**src/rtl/ahb3lite_pkg.sv**
```systemverilog
// AHB3-Lite transfer, burst and response encodings shared by interconnect blocks.
// Constants only; no timing or flow-control behaviour of its own.
package ahb3lite_pkg;
    localparam logic [1:0] HTRANS_IDLE   = 2'b00;
    localparam logic [1:0] HTRANS_BUSY   = 2'b01;
    localparam logic [1:0] HTRANS_NONSEQ = 2'b10;
    localparam logic [1:0] HTRANS_SEQ    = 2'b11;

    localparam logic [2:0] HBURST_SINGLE = 3'b000;
    localparam logic [2:0] HBURST_INCR   = 3'b001;
    localparam logic [2:0] HBURST_WRAP4  = 3'b010;
    localparam logic [2:0] HBURST_INCR4  = 3'b011;
    localparam logic [2:0] HBURST_WRAP8  = 3'b100;
    localparam logic [2:0] HBURST_INCR8  = 3'b101;
    localparam logic [2:0] HBURST_WRAP16 = 3'b110;
    localparam logic [2:0] HBURST_INCR16 = 3'b111;

    localparam logic HRESP_OKAY  = 1'b0;
    localparam logic HRESP_ERROR = 1'b1;
endpackage

```
**src/rtl/ahb3lite_interconnect_slave_arb_if.sv**
```systemverilog
// Bundle of master-side request buses and slave-side buses around one slave port arbiter.
// slave modport is the arbiter's view; master modport is the surrounding fabric's view.
interface ahb3lite_interconnect_slave_arb_if #(
    parameter int HADDR_SIZE = 32,
    parameter int HDATA_SIZE = 32,
    parameter int MASTERS    = 3
);
    logic [MASTERS-1:0][2:0]            mstpriority;
    logic [MASTERS-1:0]                 mstHSEL;
    logic [MASTERS-1:0]                 can_switch;
    logic [MASTERS-1:0][HADDR_SIZE-1:0] mstHADDR;
    logic [MASTERS-1:0][HDATA_SIZE-1:0] mstHWDATA;
    logic [MASTERS-1:0]                 mstHWRITE;
    logic [MASTERS-1:0][2:0]            mstHSIZE;
    logic [MASTERS-1:0][2:0]            mstHBURST;
    logic [MASTERS-1:0][3:0]            mstHPROT;
    logic [MASTERS-1:0][1:0]            mstHTRANS;
    logic [MASTERS-1:0]                 mstHMASTLOCK;
    logic [MASTERS-1:0]                 mstHREADY;

    logic [MASTERS-1:0]                 master_granted;
    logic [HDATA_SIZE-1:0]              mstHRDATA;
    logic                               mstHREADYOUT;
    logic                               mstHRESP;

    logic                               HSEL;
    logic [HADDR_SIZE-1:0]              HADDR;
    logic [HDATA_SIZE-1:0]              HWDATA;
    logic                               HWRITE;
    logic [2:0]                         HSIZE;
    logic [2:0]                         HBURST;
    logic [3:0]                         HPROT;
    logic [1:0]                         HTRANS;
    logic                               HMASTLOCK;
    logic                               HREADYOUT;
    logic [HDATA_SIZE-1:0]              HRDATA;
    logic                               HREADY;
    logic                               HRESP;

    modport slave (
        input  mstpriority, mstHSEL, can_switch, mstHADDR, mstHWDATA, mstHWRITE,
               mstHSIZE, mstHBURST, mstHPROT, mstHTRANS, mstHMASTLOCK, mstHREADY,
        output master_granted, mstHRDATA, mstHREADYOUT, mstHRESP,
        output HSEL, HADDR, HWDATA, HWRITE, HSIZE, HBURST, HPROT, HTRANS, HMASTLOCK, HREADYOUT,
        input  HRDATA, HREADY, HRESP
    );

    modport master (
        output mstpriority, mstHSEL, can_switch, mstHADDR, mstHWDATA, mstHWRITE,
               mstHSIZE, mstHBURST, mstHPROT, mstHTRANS, mstHMASTLOCK, mstHREADY,
        input  master_granted, mstHRDATA, mstHREADYOUT, mstHRESP,
        input  HSEL, HADDR, HWDATA, HWRITE, HSIZE, HBURST, HPROT, HTRANS, HMASTLOCK, HREADYOUT,
        output HRDATA, HREADY, HRESP
    );
endinterface

```
**src/rtl/ahb3lite_interconnect_slave_arb_sel.sv**
```systemverilog
// Highest-priority requester picker, one-hot out, zero latency; ties fixed-low or round-robin
// (AHB3_SLV_ARB_RR_EN). No backpressure: purely combinational.
module ahb3lite_interconnect_slave_arb_sel #(
    parameter int MASTERS = 3,
    parameter int IDX_W   = 2
) (
    input  logic [MASTERS-1:0]      req,
    input  logic [MASTERS-1:0][2:0] prio,
    input  logic [IDX_W-1:0]        ptr,
    output logic [MASTERS-1:0]      gnt,
    output logic                    any
);
    logic [2:0]         max_p;
    logic [MASTERS-1:0] cand;
    logic               found;

`ifndef AHB3_SLV_ARB_RR_EN
    logic unused_ptr;
    assign unused_ptr = ^ptr;
`endif

    assign any = |req;

    always_comb begin
        max_p = '0;
        cand  = '0;
        gnt   = '0;
        found = 1'b0;
        for (int i = 0; i < MASTERS; i++) begin
            if (req[i] && (prio[i] > max_p)) max_p = prio[i];
        end
        for (int i = 0; i < MASTERS; i++) begin
            cand[i] = req[i] && (prio[i] == max_p);
        end
`ifdef AHB3_SLV_ARB_RR_EN
        // search starts just past the last granted master and wraps
        for (int k = 0; k < MASTERS; k++) begin
            int idx;
            idx = (int'(ptr) + 1 + k) % MASTERS;
            if (!found && cand[idx]) begin
                gnt[idx] = 1'b1;
                found    = 1'b1;
            end
        end
`else
        for (int i = 0; i < MASTERS; i++) begin
            if (!found && cand[i]) begin
                gnt[i] = 1'b1;
                found  = 1'b1;
            end
        end
`endif
    end
endmodule

```
**src/rtl/ahb3lite_interconnect_slave_arb.sv**
```systemverilog
// Per-slave AHB3-Lite arbiter: grant registered 1 cycle after decision, slave bus muxed combinationally.
// Ownership frozen during wait states (HREADY=0) and locked transfers; macro AHB3_SLV_ARB_RR_EN enables round-robin ties.
module ahb3lite_interconnect_slave_arb
    import ahb3lite_pkg::*;
#(
    parameter int HADDR_SIZE = 32,
    parameter int HDATA_SIZE = 32,
    parameter int MASTERS    = 3
) (
    input logic                            HCLK,
    input logic                            HRESET,
    ahb3lite_interconnect_slave_arb_if.slave bus
);
    localparam int IDX_W = (MASTERS > 1) ? $clog2(MASTERS) : 1;

    logic [MASTERS-1:0]    owner;
    logic [MASTERS-1:0]    sel_gnt;
    logic                  sel_any;
    logic [IDX_W-1:0]      owner_idx;
    logic [IDX_W-1:0]      sel_idx;
    logic [IDX_W-1:0]      data_idx;
    logic [IDX_W-1:0]      rr_ptr;
    logic                  owner_locked;
    logic                  rearb;
    logic                  hsel;
    logic [HADDR_SIZE-1:0] addr_mux;
    logic [HDATA_SIZE-1:0] wdata_mux;

    function automatic logic [IDX_W-1:0] oh2idx(input logic [MASTERS-1:0] oh);
        oh2idx = '0;
        for (int i = 0; i < MASTERS; i++) begin
            if (oh[i]) oh2idx = IDX_W'(i);
        end
    endfunction

    assign owner_idx    = oh2idx(owner);
    assign sel_idx      = oh2idx(sel_gnt);
    assign owner_locked = bus.mstHSEL[owner_idx] & bus.mstHMASTLOCK[owner_idx];
    assign rearb        = bus.HREADY
                        & (~bus.mstHSEL[owner_idx] | bus.can_switch[owner_idx])
                        & ~owner_locked;

    ahb3lite_interconnect_slave_arb_sel #(
        .MASTERS (MASTERS),
        .IDX_W   (IDX_W)
    ) u_sel (
        .req  (bus.mstHSEL),
        .prio (bus.mstpriority),
        .ptr  (rr_ptr),
        .gnt  (sel_gnt),
        .any  (sel_any)
    );

    // with no requester the current owner stays parked on the bus
    always_ff @(posedge HCLK) begin
        if (HRESET) begin
            owner    <= MASTERS'(1);
            data_idx <= '0;
            rr_ptr   <= '0;
        end else begin
            if (rearb && sel_any) begin
                owner <= sel_gnt;
                if (sel_gnt != owner) rr_ptr <= sel_idx;
            end
            if (bus.HREADY) data_idx <= owner_idx;
        end
    end

    assign hsel      = bus.mstHSEL[owner_idx];
    assign addr_mux  = bus.mstHADDR[owner_idx];
    assign wdata_mux = bus.mstHWDATA[data_idx];

    assign bus.master_granted = owner;
    assign bus.HSEL           = hsel;
    assign bus.HADDR          = addr_mux;
    assign bus.HWDATA         = wdata_mux;
    assign bus.HWRITE         = bus.mstHWRITE[owner_idx];
    assign bus.HSIZE          = bus.mstHSIZE[owner_idx];
    assign bus.HBURST         = bus.mstHBURST[owner_idx];
    assign bus.HPROT          = bus.mstHPROT[owner_idx];
    assign bus.HTRANS         = hsel ? bus.mstHTRANS[owner_idx] : HTRANS_IDLE;
    assign bus.HMASTLOCK      = bus.mstHMASTLOCK[owner_idx];
    assign bus.HREADYOUT      = bus.mstHREADY[owner_idx];

    assign bus.mstHRDATA      = bus.HRDATA;
    assign bus.mstHREADYOUT   = bus.HREADY;
    assign bus.mstHRESP       = bus.HRESP;
endmodule

```
**src/flat_wrapper.sv**
```systemverilog
// flat-port wrapper written by rule: the top's interface ports become plain ports
module ahb3lite_interconnect_slave_arb_flat import ahb3lite_pkg::*;
#(
    parameter int HADDR_SIZE = 32,
    parameter int HDATA_SIZE = 32,
    parameter int MASTERS    = 3
)
  (HCLK, HRESET, bus_mstpriority, bus_mstHSEL, bus_can_switch, bus_mstHADDR, bus_mstHWDATA, bus_mstHWRITE, bus_mstHSIZE, bus_mstHBURST, bus_mstHPROT, bus_mstHTRANS, bus_mstHMASTLOCK, bus_mstHREADY, bus_master_granted, bus_mstHRDATA, bus_mstHREADYOUT, bus_mstHRESP, bus_HSEL, bus_HADDR, bus_HWDATA, bus_HWRITE, bus_HSIZE, bus_HBURST, bus_HPROT, bus_HTRANS, bus_HMASTLOCK, bus_HREADYOUT, bus_HRDATA, bus_HREADY, bus_HRESP);
  ahb3lite_interconnect_slave_arb_if #(.HADDR_SIZE(HADDR_SIZE), .HDATA_SIZE(HDATA_SIZE), .MASTERS(MASTERS)) bus_i ();
  input logic HCLK;
  input logic HRESET;
  input wire logic [$bits(bus_i.mstpriority)-1:0] bus_mstpriority;
  input wire logic [$bits(bus_i.mstHSEL)-1:0] bus_mstHSEL;
  input wire logic [$bits(bus_i.can_switch)-1:0] bus_can_switch;
  input wire logic [$bits(bus_i.mstHADDR)-1:0] bus_mstHADDR;
  input wire logic [$bits(bus_i.mstHWDATA)-1:0] bus_mstHWDATA;
  input wire logic [$bits(bus_i.mstHWRITE)-1:0] bus_mstHWRITE;
  input wire logic [$bits(bus_i.mstHSIZE)-1:0] bus_mstHSIZE;
  input wire logic [$bits(bus_i.mstHBURST)-1:0] bus_mstHBURST;
  input wire logic [$bits(bus_i.mstHPROT)-1:0] bus_mstHPROT;
  input wire logic [$bits(bus_i.mstHTRANS)-1:0] bus_mstHTRANS;
  input wire logic [$bits(bus_i.mstHMASTLOCK)-1:0] bus_mstHMASTLOCK;
  input wire logic [$bits(bus_i.mstHREADY)-1:0] bus_mstHREADY;
  output wire logic [$bits(bus_i.master_granted)-1:0] bus_master_granted;
  output wire logic [$bits(bus_i.mstHRDATA)-1:0] bus_mstHRDATA;
  output wire logic [$bits(bus_i.mstHREADYOUT)-1:0] bus_mstHREADYOUT;
  output wire logic [$bits(bus_i.mstHRESP)-1:0] bus_mstHRESP;
  output wire logic [$bits(bus_i.HSEL)-1:0] bus_HSEL;
  output wire logic [$bits(bus_i.HADDR)-1:0] bus_HADDR;
  output wire logic [$bits(bus_i.HWDATA)-1:0] bus_HWDATA;
  output wire logic [$bits(bus_i.HWRITE)-1:0] bus_HWRITE;
  output wire logic [$bits(bus_i.HSIZE)-1:0] bus_HSIZE;
  output wire logic [$bits(bus_i.HBURST)-1:0] bus_HBURST;
  output wire logic [$bits(bus_i.HPROT)-1:0] bus_HPROT;
  output wire logic [$bits(bus_i.HTRANS)-1:0] bus_HTRANS;
  output wire logic [$bits(bus_i.HMASTLOCK)-1:0] bus_HMASTLOCK;
  output wire logic [$bits(bus_i.HREADYOUT)-1:0] bus_HREADYOUT;
  input wire logic [$bits(bus_i.HRDATA)-1:0] bus_HRDATA;
  input wire logic [$bits(bus_i.HREADY)-1:0] bus_HREADY;
  input wire logic [$bits(bus_i.HRESP)-1:0] bus_HRESP;
  assign bus_i.mstpriority = bus_mstpriority;
  assign bus_i.mstHSEL = bus_mstHSEL;
  assign bus_i.can_switch = bus_can_switch;
  assign bus_i.mstHADDR = bus_mstHADDR;
  assign bus_i.mstHWDATA = bus_mstHWDATA;
  assign bus_i.mstHWRITE = bus_mstHWRITE;
  assign bus_i.mstHSIZE = bus_mstHSIZE;
  assign bus_i.mstHBURST = bus_mstHBURST;
  assign bus_i.mstHPROT = bus_mstHPROT;
  assign bus_i.mstHTRANS = bus_mstHTRANS;
  assign bus_i.mstHMASTLOCK = bus_mstHMASTLOCK;
  assign bus_i.mstHREADY = bus_mstHREADY;
  assign bus_master_granted = bus_i.master_granted;
  assign bus_mstHRDATA = bus_i.mstHRDATA;
  assign bus_mstHREADYOUT = bus_i.mstHREADYOUT;
  assign bus_mstHRESP = bus_i.mstHRESP;
  assign bus_HSEL = bus_i.HSEL;
  assign bus_HADDR = bus_i.HADDR;
  assign bus_HWDATA = bus_i.HWDATA;
  assign bus_HWRITE = bus_i.HWRITE;
  assign bus_HSIZE = bus_i.HSIZE;
  assign bus_HBURST = bus_i.HBURST;
  assign bus_HPROT = bus_i.HPROT;
  assign bus_HTRANS = bus_i.HTRANS;
  assign bus_HMASTLOCK = bus_i.HMASTLOCK;
  assign bus_HREADYOUT = bus_i.HREADYOUT;
  assign bus_i.HRDATA = bus_HRDATA;
  assign bus_i.HREADY = bus_HREADY;
  assign bus_i.HRESP = bus_HRESP;
  ahb3lite_interconnect_slave_arb #(.HADDR_SIZE(HADDR_SIZE), .HDATA_SIZE(HDATA_SIZE), .MASTERS(MASTERS)) u_core (.HCLK(HCLK), .HRESET(HRESET), .bus(bus_i));
endmodule
```
**config.mk**
```make
export PLATFORM = asap7
export DESIGN_NAME = ahb3lite_interconnect_slave_arb_flat
export DESIGN_NICKNAME = d
export VERILOG_FILES = /design/src/rtl/ahb3lite_pkg.sv /design/src/rtl/ahb3lite_interconnect_slave_arb_if.sv /design/src/rtl/ahb3lite_interconnect_slave_arb_sel.sv /design/src/rtl/ahb3lite_interconnect_slave_arb.sv /design/src/flat_wrapper.sv
export SDC_FILE = /design/constraint.sdc
export NUM_CORES = 1
export LEC_CHECK = 0
export BUFFER_PORTS_ARGS = -buffer_cell BUFx2_ASAP7_75t_R
export CAP_MARGIN = 40
export CORE_AREA = 1 1 12.8 13
export CORNER = BC
export DETAILED_ROUTE_END_ITERATION = 12
export DIE_AREA = 0 0 13.8 14
export PLACE_DENSITY_LB_ADDON = 0.25
export SLEW_MARGIN = 5
export SYNTH_ARGS = -nofsm -noshare
export SYNTH_HDL_FRONTEND = slang
export SYNTH_SLANG_ARGS = --single-unit
```
**constraint.sdc**
```tcl
# times in ps, capacitances in fF
create_clock -name HCLK -period 290 [get_ports HCLK]
set_input_delay 58 -clock HCLK [delete_from_list [all_inputs] [get_ports HCLK]]
set_output_delay 58 -clock HCLK [all_outputs]
set_load 1 [all_outputs]
```
# Word level (Yosys, flattened, before mapping)

Cells that the tools add are included.

Register bits: 5
Input port bits: 288
Output and inout port bits: 117
Logic and storage cells: 60

$lt $le $gt $ge: 5
Equal/unequal tests: 3
Mux-type cells: 32
Bitwise operators: 6
Reductions and logical operators: 12

Operators by type and width:

| kind                                                           | count |
|---|---|
| binary-select mux 32 bit (select 2 bit)                        | 2 |
| 2-to-1 mux 32 bit                                              | 2 |
| 2-to-1 mux 3 bit                                               | 5 |
| binary-select mux 3 bit (select 2 bit)                         | 2 |
| binary-select mux 1 bit (select 2 bit)                         | 5 |
| 2-to-1 mux 1 bit                                               | 10 |
| == test 3 bit                                                  | 3 |
| logical AND 1 bit                                              | 9 |
| binary-select mux 4 bit (select 2 bit)                         | 1 |
| greater-than comparator 3 bit                                  | 2 |
| < comparator 2 x 3 -> 1 bit (second input constant)            | 2 |
| 2-to-1 mux 2 bit                                               | 3 |
| binary-select mux 2 bit (select 2 bit)                         | 1 |
| 2-to-1 mux 4 bit                                               | 1 |
| bitwise AND 1 bit                                              | 3 |
| greater-than comparator 3 x 1 -> 1 bit (second input constant) | 1 |
| OR reduction 3 bit                                             | 1 |
| logical NOT 1 bit                                              | 2 |
| NOT 1 bit                                                      | 2 |
| bitwise OR 1 bit                                               | 1 |

# Depth between registers and ports, before layout

Gate-level depths: netlist of run 1.

Word-level depth: 18
Mapped depth: 11
Depth with buffers taken out: 10

# Cells and area by module

From an unflattened synthesis of run 1, not the netlist that was laid out.

Cell total of the unflattened synthesis: 494
Area, all modules: 46.962 sq um

By module, submodules not included:

| module                              | instances | cells an instance | area each (sq um) | sequential area each (sq um) |
|---|---|---|---|---|
| ahb3lite_interconnect_slave_arb     | 1         | 411               | 38.389            | 2.041 |
| ahb3lite_interconnect_slave_arb_sel | 1         | 83                | 8.573             | 0.000 |

# Worst setup path before layout of run 1

OpenSTA, ideal clock, no wires.

Path kind: input -> register
Start point: in bus_mstHSEL[0]
End point: reg u_core.owner[2], in the netlist u_core.bus.master_granted[2]
Library setup time: 15.3 ps
Data arrival time: 276.4 ps
Required time: 274.7 ps
Setup slack: -1.8 ps
Stages on the path: 11
Path buffers: 1
Cells stage by stage: BUFx6f -> INVx3 -> AO222x2 -> OA31x2 -> OR3x1 -> AO32x1 -> AO221x1 -> OAI21x1 -> XNOR2x1 -> OA31x2 -> AO33x2

Word-level cells in the longest chain between the ends: 17
Elaborated cells on any way between the ends: 31
Those cells by class: order compare (2); eq/ne (3); mux (8); bitwise (6); reduce/logical (12)

Ends and longest elaborated chain:

| what                          | line                                      | text |
|---|---|---|
| from (decl)                   | flat_wrapper.sv:13                        | `input wire logic [$bits(bus_i.mstHSEL)-1:0] bus_mstHSEL;` |
| logical AND 1 bit             | ahb3lite_interconnect_slave_arb_sel.sv:30 | `if (req[i] && (prio[i] > max_p)) max_p = prio[i];` |
| 2-to-1 mux 3 bit              | ahb3lite_interconnect_slave_arb_sel.sv:30 |  |
| greater-than comparator 3 bit | ahb3lite_interconnect_slave_arb_sel.sv:30 |  |
| logical AND 1 bit             | ahb3lite_interconnect_slave_arb_sel.sv:30 |  |
| 2-to-1 mux 3 bit              | ahb3lite_interconnect_slave_arb_sel.sv:30 |  |
| greater-than comparator 3 bit | ahb3lite_interconnect_slave_arb_sel.sv:30 |  |
| logical AND 1 bit             | ahb3lite_interconnect_slave_arb_sel.sv:30 |  |
| 2-to-1 mux 3 bit              | ahb3lite_interconnect_slave_arb_sel.sv:30 |  |
| == test 3 bit                 | ahb3lite_interconnect_slave_arb_sel.sv:33 | `cand[i] = req[i] && (prio[i] == max_p);` |
| logical AND 1 bit             | ahb3lite_interconnect_slave_arb_sel.sv:33 |  |
| 2-to-1 mux 1 bit              | ahb3lite_interconnect_slave_arb_sel.sv:47 | `if (!found && cand[i]) begin` |
| logical NOT 1 bit             | ahb3lite_interconnect_slave_arb_sel.sv:47 |  |
| logical AND 1 bit             | ahb3lite_interconnect_slave_arb_sel.sv:47 |  |
| 2-to-1 mux 1 bit              | ahb3lite_interconnect_slave_arb_sel.sv:47 |  |
| logical NOT 1 bit             | ahb3lite_interconnect_slave_arb_sel.sv:47 |  |
| logical AND 1 bit             | ahb3lite_interconnect_slave_arb_sel.sv:47 |  |
| 2-to-1 mux 1 bit              | ahb3lite_interconnect_slave_arb_sel.sv:47 |  |
| to (signal assigned)          | ahb3lite_interconnect_slave_arb.sv:62     | `owner <= sel_gnt;` |
| to (decl)                     | ahb3lite_interconnect_slave_arb.sv:16     | `logic [MASTERS-1:0] owner;` |

Parallel ways exist; a longest one is shown, timed or not. The select of a mux whose other input is x is not followed.
A chain may end at the register's enable or synchronous reset.

# Worst setup path in the final report of run 1

Start point: reg u_core.owner[1], in the netlist u_core.bus.master_granted[1]
End point: out bus_HTRANS[1]

Word-level cells in the longest chain between the ends: 5
Elaborated cells on any way between the ends: 7
Those cells by class: mux (7)

Ends and longest elaborated chain:

| what                                                                                                    | line                                                                         | text |
|---|---|---|
| 2-to-1 mux 1 bit *                                                                                      | ahb3lite_interconnect_slave_arb.sv:32                                        | `if (oh[i]) oh2idx = IDX_W'(i);` |
| 2-to-1 mux 2 bit *                                                                                      | ahb3lite_interconnect_slave_arb.sv:32                                        |  |
| binary-select mux 2 bit (select 2 bit) / binary-select mux 1 bit (select 2 bit) (equally long branches) | ahb3lite_interconnect_slave_arb.sv:81, ahb3lite_interconnect_slave_arb.sv:69 |  |
| 2-to-1 mux 2 bit (not written as such) / 2-to-1 mux 1 bit (equally long branches)                       | ahb3lite_interconnect_slave_arb.sv:81, ahb3lite_interconnect_slave_arb.sv:69 |  |
| 2-to-1 mux 2 bit *                                                                                      | ahb3lite_interconnect_slave_arb.sv:81                                        | `assign bus.HTRANS = hsel ? bus.mstHTRANS[owner_idx] : HTRANS_IDLE;` |
| to (decl)                                                                                               | flat_wrapper.sv:35                                                           | `output wire logic [$bits(bus_i.HTRANS)-1:0] bus_HTRANS;` |

Every way passes the cells marked *; elsewhere a longest branch is shown, timed or not. The select of a mux whose other input is x is not followed.

==> metrics.txt, run 1 <==
sw frac 0.3302; Vias 5421; max_cap viols 0; # rows 44; Yosys warnings 1; # IOs 405; Layout Nets 1033; DR DRC count 0; GRT Util Overall 0.1023; fraction of power consumed by sequential logic 0.069; period utilization 0.9513; synthesized area per cell 0.09410 um2; critical path type reg -> out; Final Skew 1.155 ps; vias in the first global route 5390; Critical Path Sink Type output pin; number of buffers created by CTS 3; GP Congestion 0.6149; Max Fanout on Critical Path 8; area leader, netlist AO21x1; Post-CTS Setup Bufs 0; Pwr per Cell Area 6646 nW/um2; Area contributors post-synth AO21x1, AND2x2, BUFx2; Die ar. 193.2 um2; Initial Util 0.3021; fin util 0.4779; worst hold path type in -> reg; CTS sink cnt 5; Cell Area, Synth 42.25 um2; Initial DRC Count 80; DRT antenna net count 0; Clock transition at path regs 9 ps; Place WS -13.37 ps; Final WS setup 14.11 ps; Clock Latency Late Sink 34 ps; Overflow after GRT 0; final setup vio count 0; # diodes 0; Die Y 14 um; CTS tree done; Fmax 3.625 GHz; root buf cell BUFx4; flops & latches, synth 5; Slew Limit Headroom 0.7535; DRT Wirelength 1.737 mm; DP HPWL 1.489 mm; Worst Path Required 232 ps; clk buf depth 2; startpoint types register; Final Max Slew Viols 0; largest net degree at the start of global routing 33; vias per inst 6.516; Cells after Synth 449; leakage power 42.68 nW; Peak VDD IR 1.580 mV; global-route wire length before repair 2.609 mm; hold buffer count at cts 0; Internal 0.0002975 W; core area 139.9 um2; Power Total 0.0004442 W; Tmin final 275.9 ps; RSZ-0062 raised after global routing false; fraction of layout cells with a size suffix above 1 0.7043; Buffers on Ports 338; Yosys top cell area share 0.2671; routed length per instance 2.088 um; worst-margin pin slew 78.88 ps; Fin. Hold Viols 0; Die Wd 13.80 um; Sw Pwr 0.0001467 W; drt first pass iters 3; Syn Nets 737; setup tns final 0 ps; post-CTS resize count 0; H-tree Lvls 1; status completed; critical path arrival 218 ps; area growth from synthesis to layout 58.18%; Logic pwr share 0.796; clock power share 0.135; Seq/Total Area, Yosys 0.03451; Synth cell types 35
[flip-flops by register name (all words and copies together), names as in the netlist]
name / count
u_core.bus.master_granted: 3
u_core.data_idx: 2
[layer usage]
layer / vias up / GRT usage / routed length (um)
M1: 2110 / - / -
M2: 2578 / 0.2108 / 577
M3: 494 / 0.1801 / 693
M4: 207 / 0.05021 / 261
M5: 32 / 0.06074 / 194
M6: 0 / 0.006609 / 10
M7: - / 0 / 0
[worst paths after layout]
check,from,end,slack [ps],cells past startpoint
setup / recovery,u_core.bus.master_granted[1],bus_HTRANS[1],14,5
hold reg to reg,u_core.bus.master_granted[0],u_core.bus.master_granted[0],47,2
hold / removal,HRESET,u_core.bus.master_granted[1],43,3
setup reg to reg,u_core.bus.master_granted[1],u_core.bus.master_granted[0],58,8
[synthesized netlist by cell type]
| cell type | number |
|---|---|
| NOR2x1 | 4 |
| OR2x2 | 4 |
| XNOR2x1 | 2 |
| BUFx2 | 69 |
| NOR3x1 | 1 |
| OA222x2 | 1 |
| AO22x1 | 32 |
| NAND2x1 | 7 |
| OAI21x1 | 5 |
| AND3x1 | 3 |
| NAND2x2 | 1 |
| AO21x1 | 129 |
| OA21x2 | 7 |
| AND2x2 | 127 |
| BUFx6f | 1 |
| AO211x2 | 2 |
| OR4x1 | 1 |
| AO222x2 | 1 |
| DFFHQNx1 | 5 |
| INVx1 | 17 |
| BUFx3 | 2 |
| AND3x4 | 1 |
| AO32x1 | 2 |
| OA31x2 | 2 |
| OA211x2 | 5 |
| XNOR2x2 | 2 |
| AOI21x1 | 2 |
| OR3x1 | 7 |
| INVx3 | 1 |
| AND3x2 | 1 |
| AO31x2 | 1 |
| AO221x1 | 1 |
| AO33x2 | 1 |
| NAND3x1 | 1 |
| AOI211x1 | 1 |
[worst max-delay path, cell delays in order, from the launching register on]
cell and delay, ps:
DFFHQNx1 56, INVx1 31, AO21x1 23, AO21x1 23, OA211x2 32, BUFx2 15
[cell type report]
class | instances | area, um2
multi-input combinational | 354 | 34.63
sequential | 5 | 1.458
timing repair buffer | 363 | 26.83
inverter | 18 | 0.8165
tap | 88 | 2.566
fill | 823 | 73.02
clock buffer | 4 | 0.5395
[logic make-up after synthesis]
logic type             synth area share
buffers and inverters            0.1460
flip-flops                      0.03451
AO/OA/AOI/OAI                    0.4683
AND/OR/NAND/NOR                  0.3354
XOR/XNOR                        0.01587
[cell usage in the layout, fill, tap and decap left out, drive strengths merged, types with 2 or more instances in the layout]
cell type	n
AND2	127
AND3	5
AO21	129
AO211	2
AO22	32
AO32	2
AOI21	2
BUF	367
DFFHQN	5
INV	18
NAND2	8
NOR2	4
OA21	7
OA211	5
OA31	2
OAI21	5
OR2	4
OR3	7
XNOR2	4
[power groups by stage]
stage               Combinational, W  Sequential, W   Clock, W
finish                      0.000353      0.0000308  0.0000599
global route                0.000368      0.0000310  0.0000611
CTS                         0.000355      0.0000309  0.0000603
detailed placement          0.000354      0.0000315          0
global placement            0.000351      0.0000315          0
floorplan                   0.000209      0.0000306          0
[through the flow]
stage,std cells,area (um2),hold WS (ps)
2_1_floorplan,449,42.25,44.86
3_3_place_gp,828,66.30,46.31
3_5_place_dp,828,66.30,47.36
4_1_cts,832,66.83,43.35
5_1_grt,832,66.83,43.97
6_report,832,66.83,43.44
Note: power is estimated with default switching activity, not from simulation.
==> inputs of run 2 (changes only) <==
==> constraint.sdc (replaced) <==
# times in ps, capacitances in fF
create_clock -name HCLK -period 226 [get_ports HCLK]
set_input_delay 45.2 -clock HCLK [delete_from_list [all_inputs] [get_ports HCLK]]
set_output_delay 45.2 -clock HCLK [all_outputs]
set_load 1 [all_outputs]
==> run 2 against run 1 <==
Core utilization increased by 5.3 points; final area grew 11%; the run now ends with setup timing unresolved; worst hold slack lost 12 ps; critical path depth is 7 higher; largest cell class unchanged; combinational power grew 46%.
==> metrics.txt, run 2 (synthesis results as in run 1) <==
status finished, violations left; failing checks setup timing; area growth from synthesis to layout 75.67%; Initial DRC Count 95; Buffers on Ports 338; DRT antenna net count 0; Initial Util 0.3021; Layout Nets 1061; RSZ-0062 raised after global routing true; drt first pass iters 4; Clock transition at path regs 9 ps; Fin Hold WS 31.88 ps; most common cell after layout, fill and taps aside BUFx2; max_cap viols 0; Tmin final 238.9 ps; M4 WL post-DR 355 um; Die ar. 193.2 um2; Design Area, Final 74.23 um2; CTS tree done; M2 WL 607 um; # rows 44; DRT Wirelength 1.964 mm; Hold Startpoint HRESET; Worst Hold Depth 3; DP HPWL 1.584 mm; worst hold path type in -> reg; fin util 0.5308; clock power share 0.085; sw frac 0.3309; Place WS -65.14 ps; worst-margin pin slew 70.76 ps; Internal 0.0004052 W; fraction of power consumed by sequential logic 0.064; GP Congestion 0.6229; Worst Path Required 256 ps; Critical Path Sink Type register; Area after DPL 66.73 um2; vias in the first global route 5527; largest net degree at the start of global routing 48; Pwr per Cell Area 8159 nW/um2; core area 139.9 um2; most frequent cells in the layout BUFx2, AO21x1, AND2x2, BUFx3, AO22x1; routed length per instance 2.284 um; Worst R2R End u_core.bus.master_granted[0]; M3 Routed Length 759 um; # diodes 0; hold buffer count at cts 0; Clock Latency Late Sink 33 ps; CTS sink cnt 5; Fin. Hold Viols 0; Die Y 14 um; leakage power 55.41 nW; root buf cell BUFx4; critical path type in -> reg; startpoint types input port; Placed Cells incl. Taps 831; Hold EP u_core.bus.master_granted[1]; Max Fanout on Critical Path 5; R2R setup slack -5 ps; clk buf depth 2; DR DRC count 0; Overflow after GRT 0; Fmax 4.185 GHz; Vias 5687; Logic pwr share 0.851; GRT Util Overall 0.1103; H-tree Lvls 1; Slew Limit Headroom 0.7789; critical path arrival 269 ps; fraction of layout cells with a size suffix above 1 0.7228; # IOs 405; reg2reg path depth 10; Sw Pwr 0.0002004 W; Final Max Slew Viols 0; global-route wire length before repair 2.763 mm; worst r2r src u_core.bus.master_granted[1]; Final Skew 0.7753 ps; vias per inst 6.613; FILL cells 795; period utilization 1.057; number of buffers created by CTS 3; Die Wd 13.80 um; final std cells w/o fill 860; Peak VDD IR 1.928 mV; Final WS setup -12.92 ps; final setup vio count 30; Largest register FFs 3; Critical Path Start bus_mstHSEL[0]
-- run 2: changes by cell type in the layout (fill, tap and decap cells not counted), moves of 4 or more --
cell     delta
BUFx2      -34
BUFx6f     +16
AND2x4     +28
INVx1       -4
BUFx3      +33
BUFx12f     +9
AND2x2     -28
-- run 2: layer usage --
metal	vias to the layer above	global-route usage	part of all wire
M2	2694	0.2135	0.31
M5	6	0.07021	0.12
M1	2167	-	-
M3	565	0.1914	0.39
M7	-	0	0
M6	0	0.0009914	0.00051
M4	255	0.07237	0.18
-- run 2: worst max path at each step --
stage	slack, ps	cells past startpoint	endpoint
2_1_floorplan	-49	11	u_core.bus.master_granted[2]
3_3_place_gp	-61	11	u_core.bus.master_granted[2]
3_5_place_dp	-65	11	u_core.bus.master_granted[2]
4_1_cts	-14	11	u_core.bus.master_granted[2]
5_1_grt	-17	12	u_core.bus.master_granted[2]
6_report	-13	12	u_core.bus.master_granted[2]
-- run 2: cell type report --
class,count,area [um2],share of cell area
Inverter,18,0.9331,0.01257
Tap cell,88,2.566,0.03457
Sequential cell,5,1.473,0.01984
Multi-Input combinational cell,354,36.28,0.4887
Timing Repair Buffer,391,32.60,0.4392
Clock buffer,4,0.3791,0.005107
-- run 2: critical path: stages --
cell and delay [ps]:
BUFx12f 10, INVx3 4, AO222x2 30, OA31x2 21, BUFx3 15, NAND2x1 8
AO32x1 25, AO221x1 22, OAI21x1 15, XNOR2x1 19, OR3x1 23, AO33x2 27
-- run 2: what timing repair did --
item	CTS	global route
hold endpoints to repair	0	0
pin swaps	11	28
gates resized for setup	42	93
setup endpoints to repair	81	83
gates cloned	2	10
setup buffers	10	4
-- run 2: stage by stage --
step / total power (W) / TNS, ps
2_1_floorplan: 0.0003090 / -131.8
3_3_place_gp: 0.0004953 / -185.3
3_5_place_dp: 0.0004989 / -195.1
4_1_cts: 0.0005681 / -46.33
5_1_grt: 0.0006290 / -390.7
6_report: 0.0006057 / -101.9
-- run 2: power by group through the flow --
stage               registers [W]  logic [W]  clock network (W)
floorplan               0.0000393   0.000270                  0
global placement        0.0000397   0.000456                  0
detailed placement      0.0000397   0.000459                  0
CTS                     0.0000386   0.000478          0.0000518
global route            0.0000389   0.000536          0.0000540
finish                  0.0000388   0.000515          0.0000514
==> inputs of run 3 (changes only) <==
--- a/config.mk
+++ b/config.mk
@@ -7,12 +7,15 @@
 export LEC_CHECK = 0
 export BUFFER_PORTS_ARGS = -buffer_cell BUFx2_ASAP7_75t_R
 export CAP_MARGIN = 40
-export CORE_AREA = 1 1 12.8 13
+export CORE_ASPECT_RATIO = 1.5
+export CORE_MARGIN = 1
+export CORE_UTILIZATION = 34
 export CORNER = BC
 export DETAILED_ROUTE_END_ITERATION = 12
-export DIE_AREA = 0 0 13.8 14
 export PLACE_DENSITY_LB_ADDON = 0.25
 export SLEW_MARGIN = 5
 export SYNTH_ARGS = -nofsm -noshare
 export SYNTH_HDL_FRONTEND = slang
+export SYNTH_HIERARCHICAL = 1
+export SYNTH_MINIMUM_KEEP_SIZE = 0
 export SYNTH_SLANG_ARGS = --single-unit
==> run 3 against run 2 <==
The run still ends with setup timing unresolved; core utilization up 10 points; final cell count grew 7.7%; largest power group unchanged; highest routed layer unchanged; fmax is 9.1% lower; critical path type unchanged.
==> metrics.txt, run 3 <==
Sw Pwr 0.0004423 W; leakage power 60.22 nW; DRT Wirelength 2.048 mm; worst-margin pin slew 50.72 ps; fraction of power consumed by sequential logic 0.041; # rows 51; Final WS setup -36.98 ps; DP HPWL 1.662 mm; Slew Limit Headroom 0.8415; Worst Path Required 252 ps; Initial Util 0.3484; M3 Routed Length 930 um; final setup vio count 50; DR DRC count 0; fin util 0.6309; routed length per instance 2.212 um; vias per inst 6.356; Final Skew 0.5105 ps; RSZ-0062 raised after global routing true; Largest register FFs 3; fraction of layout cells with a size suffix above 1 0.7318; Critical Path Sink Type register; Cell Area, Synth 44.56 um2; critical path type in -> reg; # IOs 405; number of buffers created by CTS 3; H-tree Lvls 1; root buf cell BUFx4; Syn Nets 763; clock power share 0.041; Initial DRC Count 102; Power Total 0.001249 W; Yosys warnings 34; critical path arrival 289 ps; Placed Cells incl. Taps 884; Final Max Slew Viols 0; Die ar. 181.8 um2; reg2reg path depth 11; M2 WL 572 um; status finished, violations left; final std cells w/o fill 926; failing checks setup timing; Tmin final 263.0 ps; Peak VDD IR 3.510 mV; # diodes 0; Die Y 16.02 um; Layout Nets 1113; DRT antenna net count 0; period utilization 1.164; hold buffer count at cts 0; Worst Hold Depth 2; most common cell after layout, fill and taps aside BUFx2; largest net degree at the start of global routing 39; Pwr per Cell Area 15480 nW/um2; Clock Latency Late Sink 34 ps; M4 WL post-DR 324 um; Die Wd 11.35 um; clk buf depth 2; global-route wire length before repair 2.823 mm; Place WS -85.30 ps; worst hold path type in -> reg; Clock transition at path regs 8 ps; max_cap viols 0; GRT Util Overall 0.1205; Logic pwr share 0.917; CTS tree done; CTS sink cnt 5; Buffers on Ports 338; vias in the first global route 5760; Max Fanout on Critical Path 5; drt first pass iters 4; Fin. Hold Viols 0; Overflow after GRT 0; synthesized area per cell 0.09380 um2; most frequent cells in the layout BUFx2, AO21x1, BUFx3, AND2x2, AND2x4; core area 127.9 um2; Fmax 3.803 GHz; area growth from synthesis to layout 81.09%; Fin Hold WS 25.24 ps; GP Congestion 0.5803; startpoint types input port; Internal 0.0008063 W; Vias 5886; Cells after Synth 475; sw frac 0.3542
## run 3: area by class of cell
type / instances / area, um2
fill: 743 / 47.21
multi-input combinational: 373 / 39.18
timing repair buffer: 417 / 35.20
tap: 102 / 2.974
sequential: 5 / 1.487
inverter: 23 / 1.268
clock buffer: 4 / 0.3791
timing repair inverter: 2 / 0.2041
## run 3: final timing paths
path,endpoint,slack (ps),from
worst min-delay path,u_core/bus.master_granted[0],25,HRESET
worst max register to register,u_core/bus.master_granted[2],0.3,u_core/bus.master_granted[1]
worst max-delay path,u_core/bus.master_granted[1],-37,bus_mstpriority[2]
worst min register to register,u_core/data_idx[1],57,u_core/data_idx[1]
## run 3: per-layer routing
layer | vias up | track usage | share of wire
M7 | - | 0 | 0
M6 | 0 | 0.001840 | 0.00098
M5 | 6 | 0.08044 | 0.11
M4 | 217 | 0.07360 | 0.16
M3 | 506 | 0.2301 | 0.45
M2 | 2848 | 0.2089 | 0.28
M1 | 2309 | - | -
## run 3: worst max-delay path: stages
cell and delay, ps:
BUFx4f 13, INVx2 5, AO222x2 28, OA31x2 22
BUFx3 17, OR3x1 21, AND4x1 13, OR3x1 27
OA211x2 29, NOR2x1 7, OR4x1 16, AND4x2 25
OA211x2 19
## run 3: metrics by stage
| step | TNS, ps | area [um2] |
|---|---|---|
| 3_3_place_gp | -243.5 | 70.79 |
| 4_1_cts | -538.0 | 72.01 |
| 2_1_floorplan | -206.5 | 44.86 |
| 5_1_grt | -796.2 | 80.69 |
| 6_report | -528.1 | 80.69 |
| 3_5_place_dp | -253.4 | 70.79 |
## run 3: power groups by stage
| stage | logic, W | registers (W) | clock network, W |
|---|---|---|---|
| 3_3_place_gp | 0.000880 | 0.0000532 | 0 |
| 6_report | 0.00115 | 0.0000516 | 0.0000516 |
| 5_1_grt | 0.00119 | 0.0000523 | 0.0000541 |
| 3_5_place_dp | 0.000887 | 0.0000534 | 0 |
| 4_1_cts | 0.000896 | 0.0000526 | 0.0000512 |
| 2_1_floorplan | 0.000585 | 0.0000479 | 0 |
## run 3: repair_timing
action | 4_1_cts | 5_1_grt
setup buffers | 3 | 23
gates cloned | 0 | 12
gates resized for setup | 18 | 141
endpoints found under the setup margin | 83 | 71
pin swaps | 17 | 63
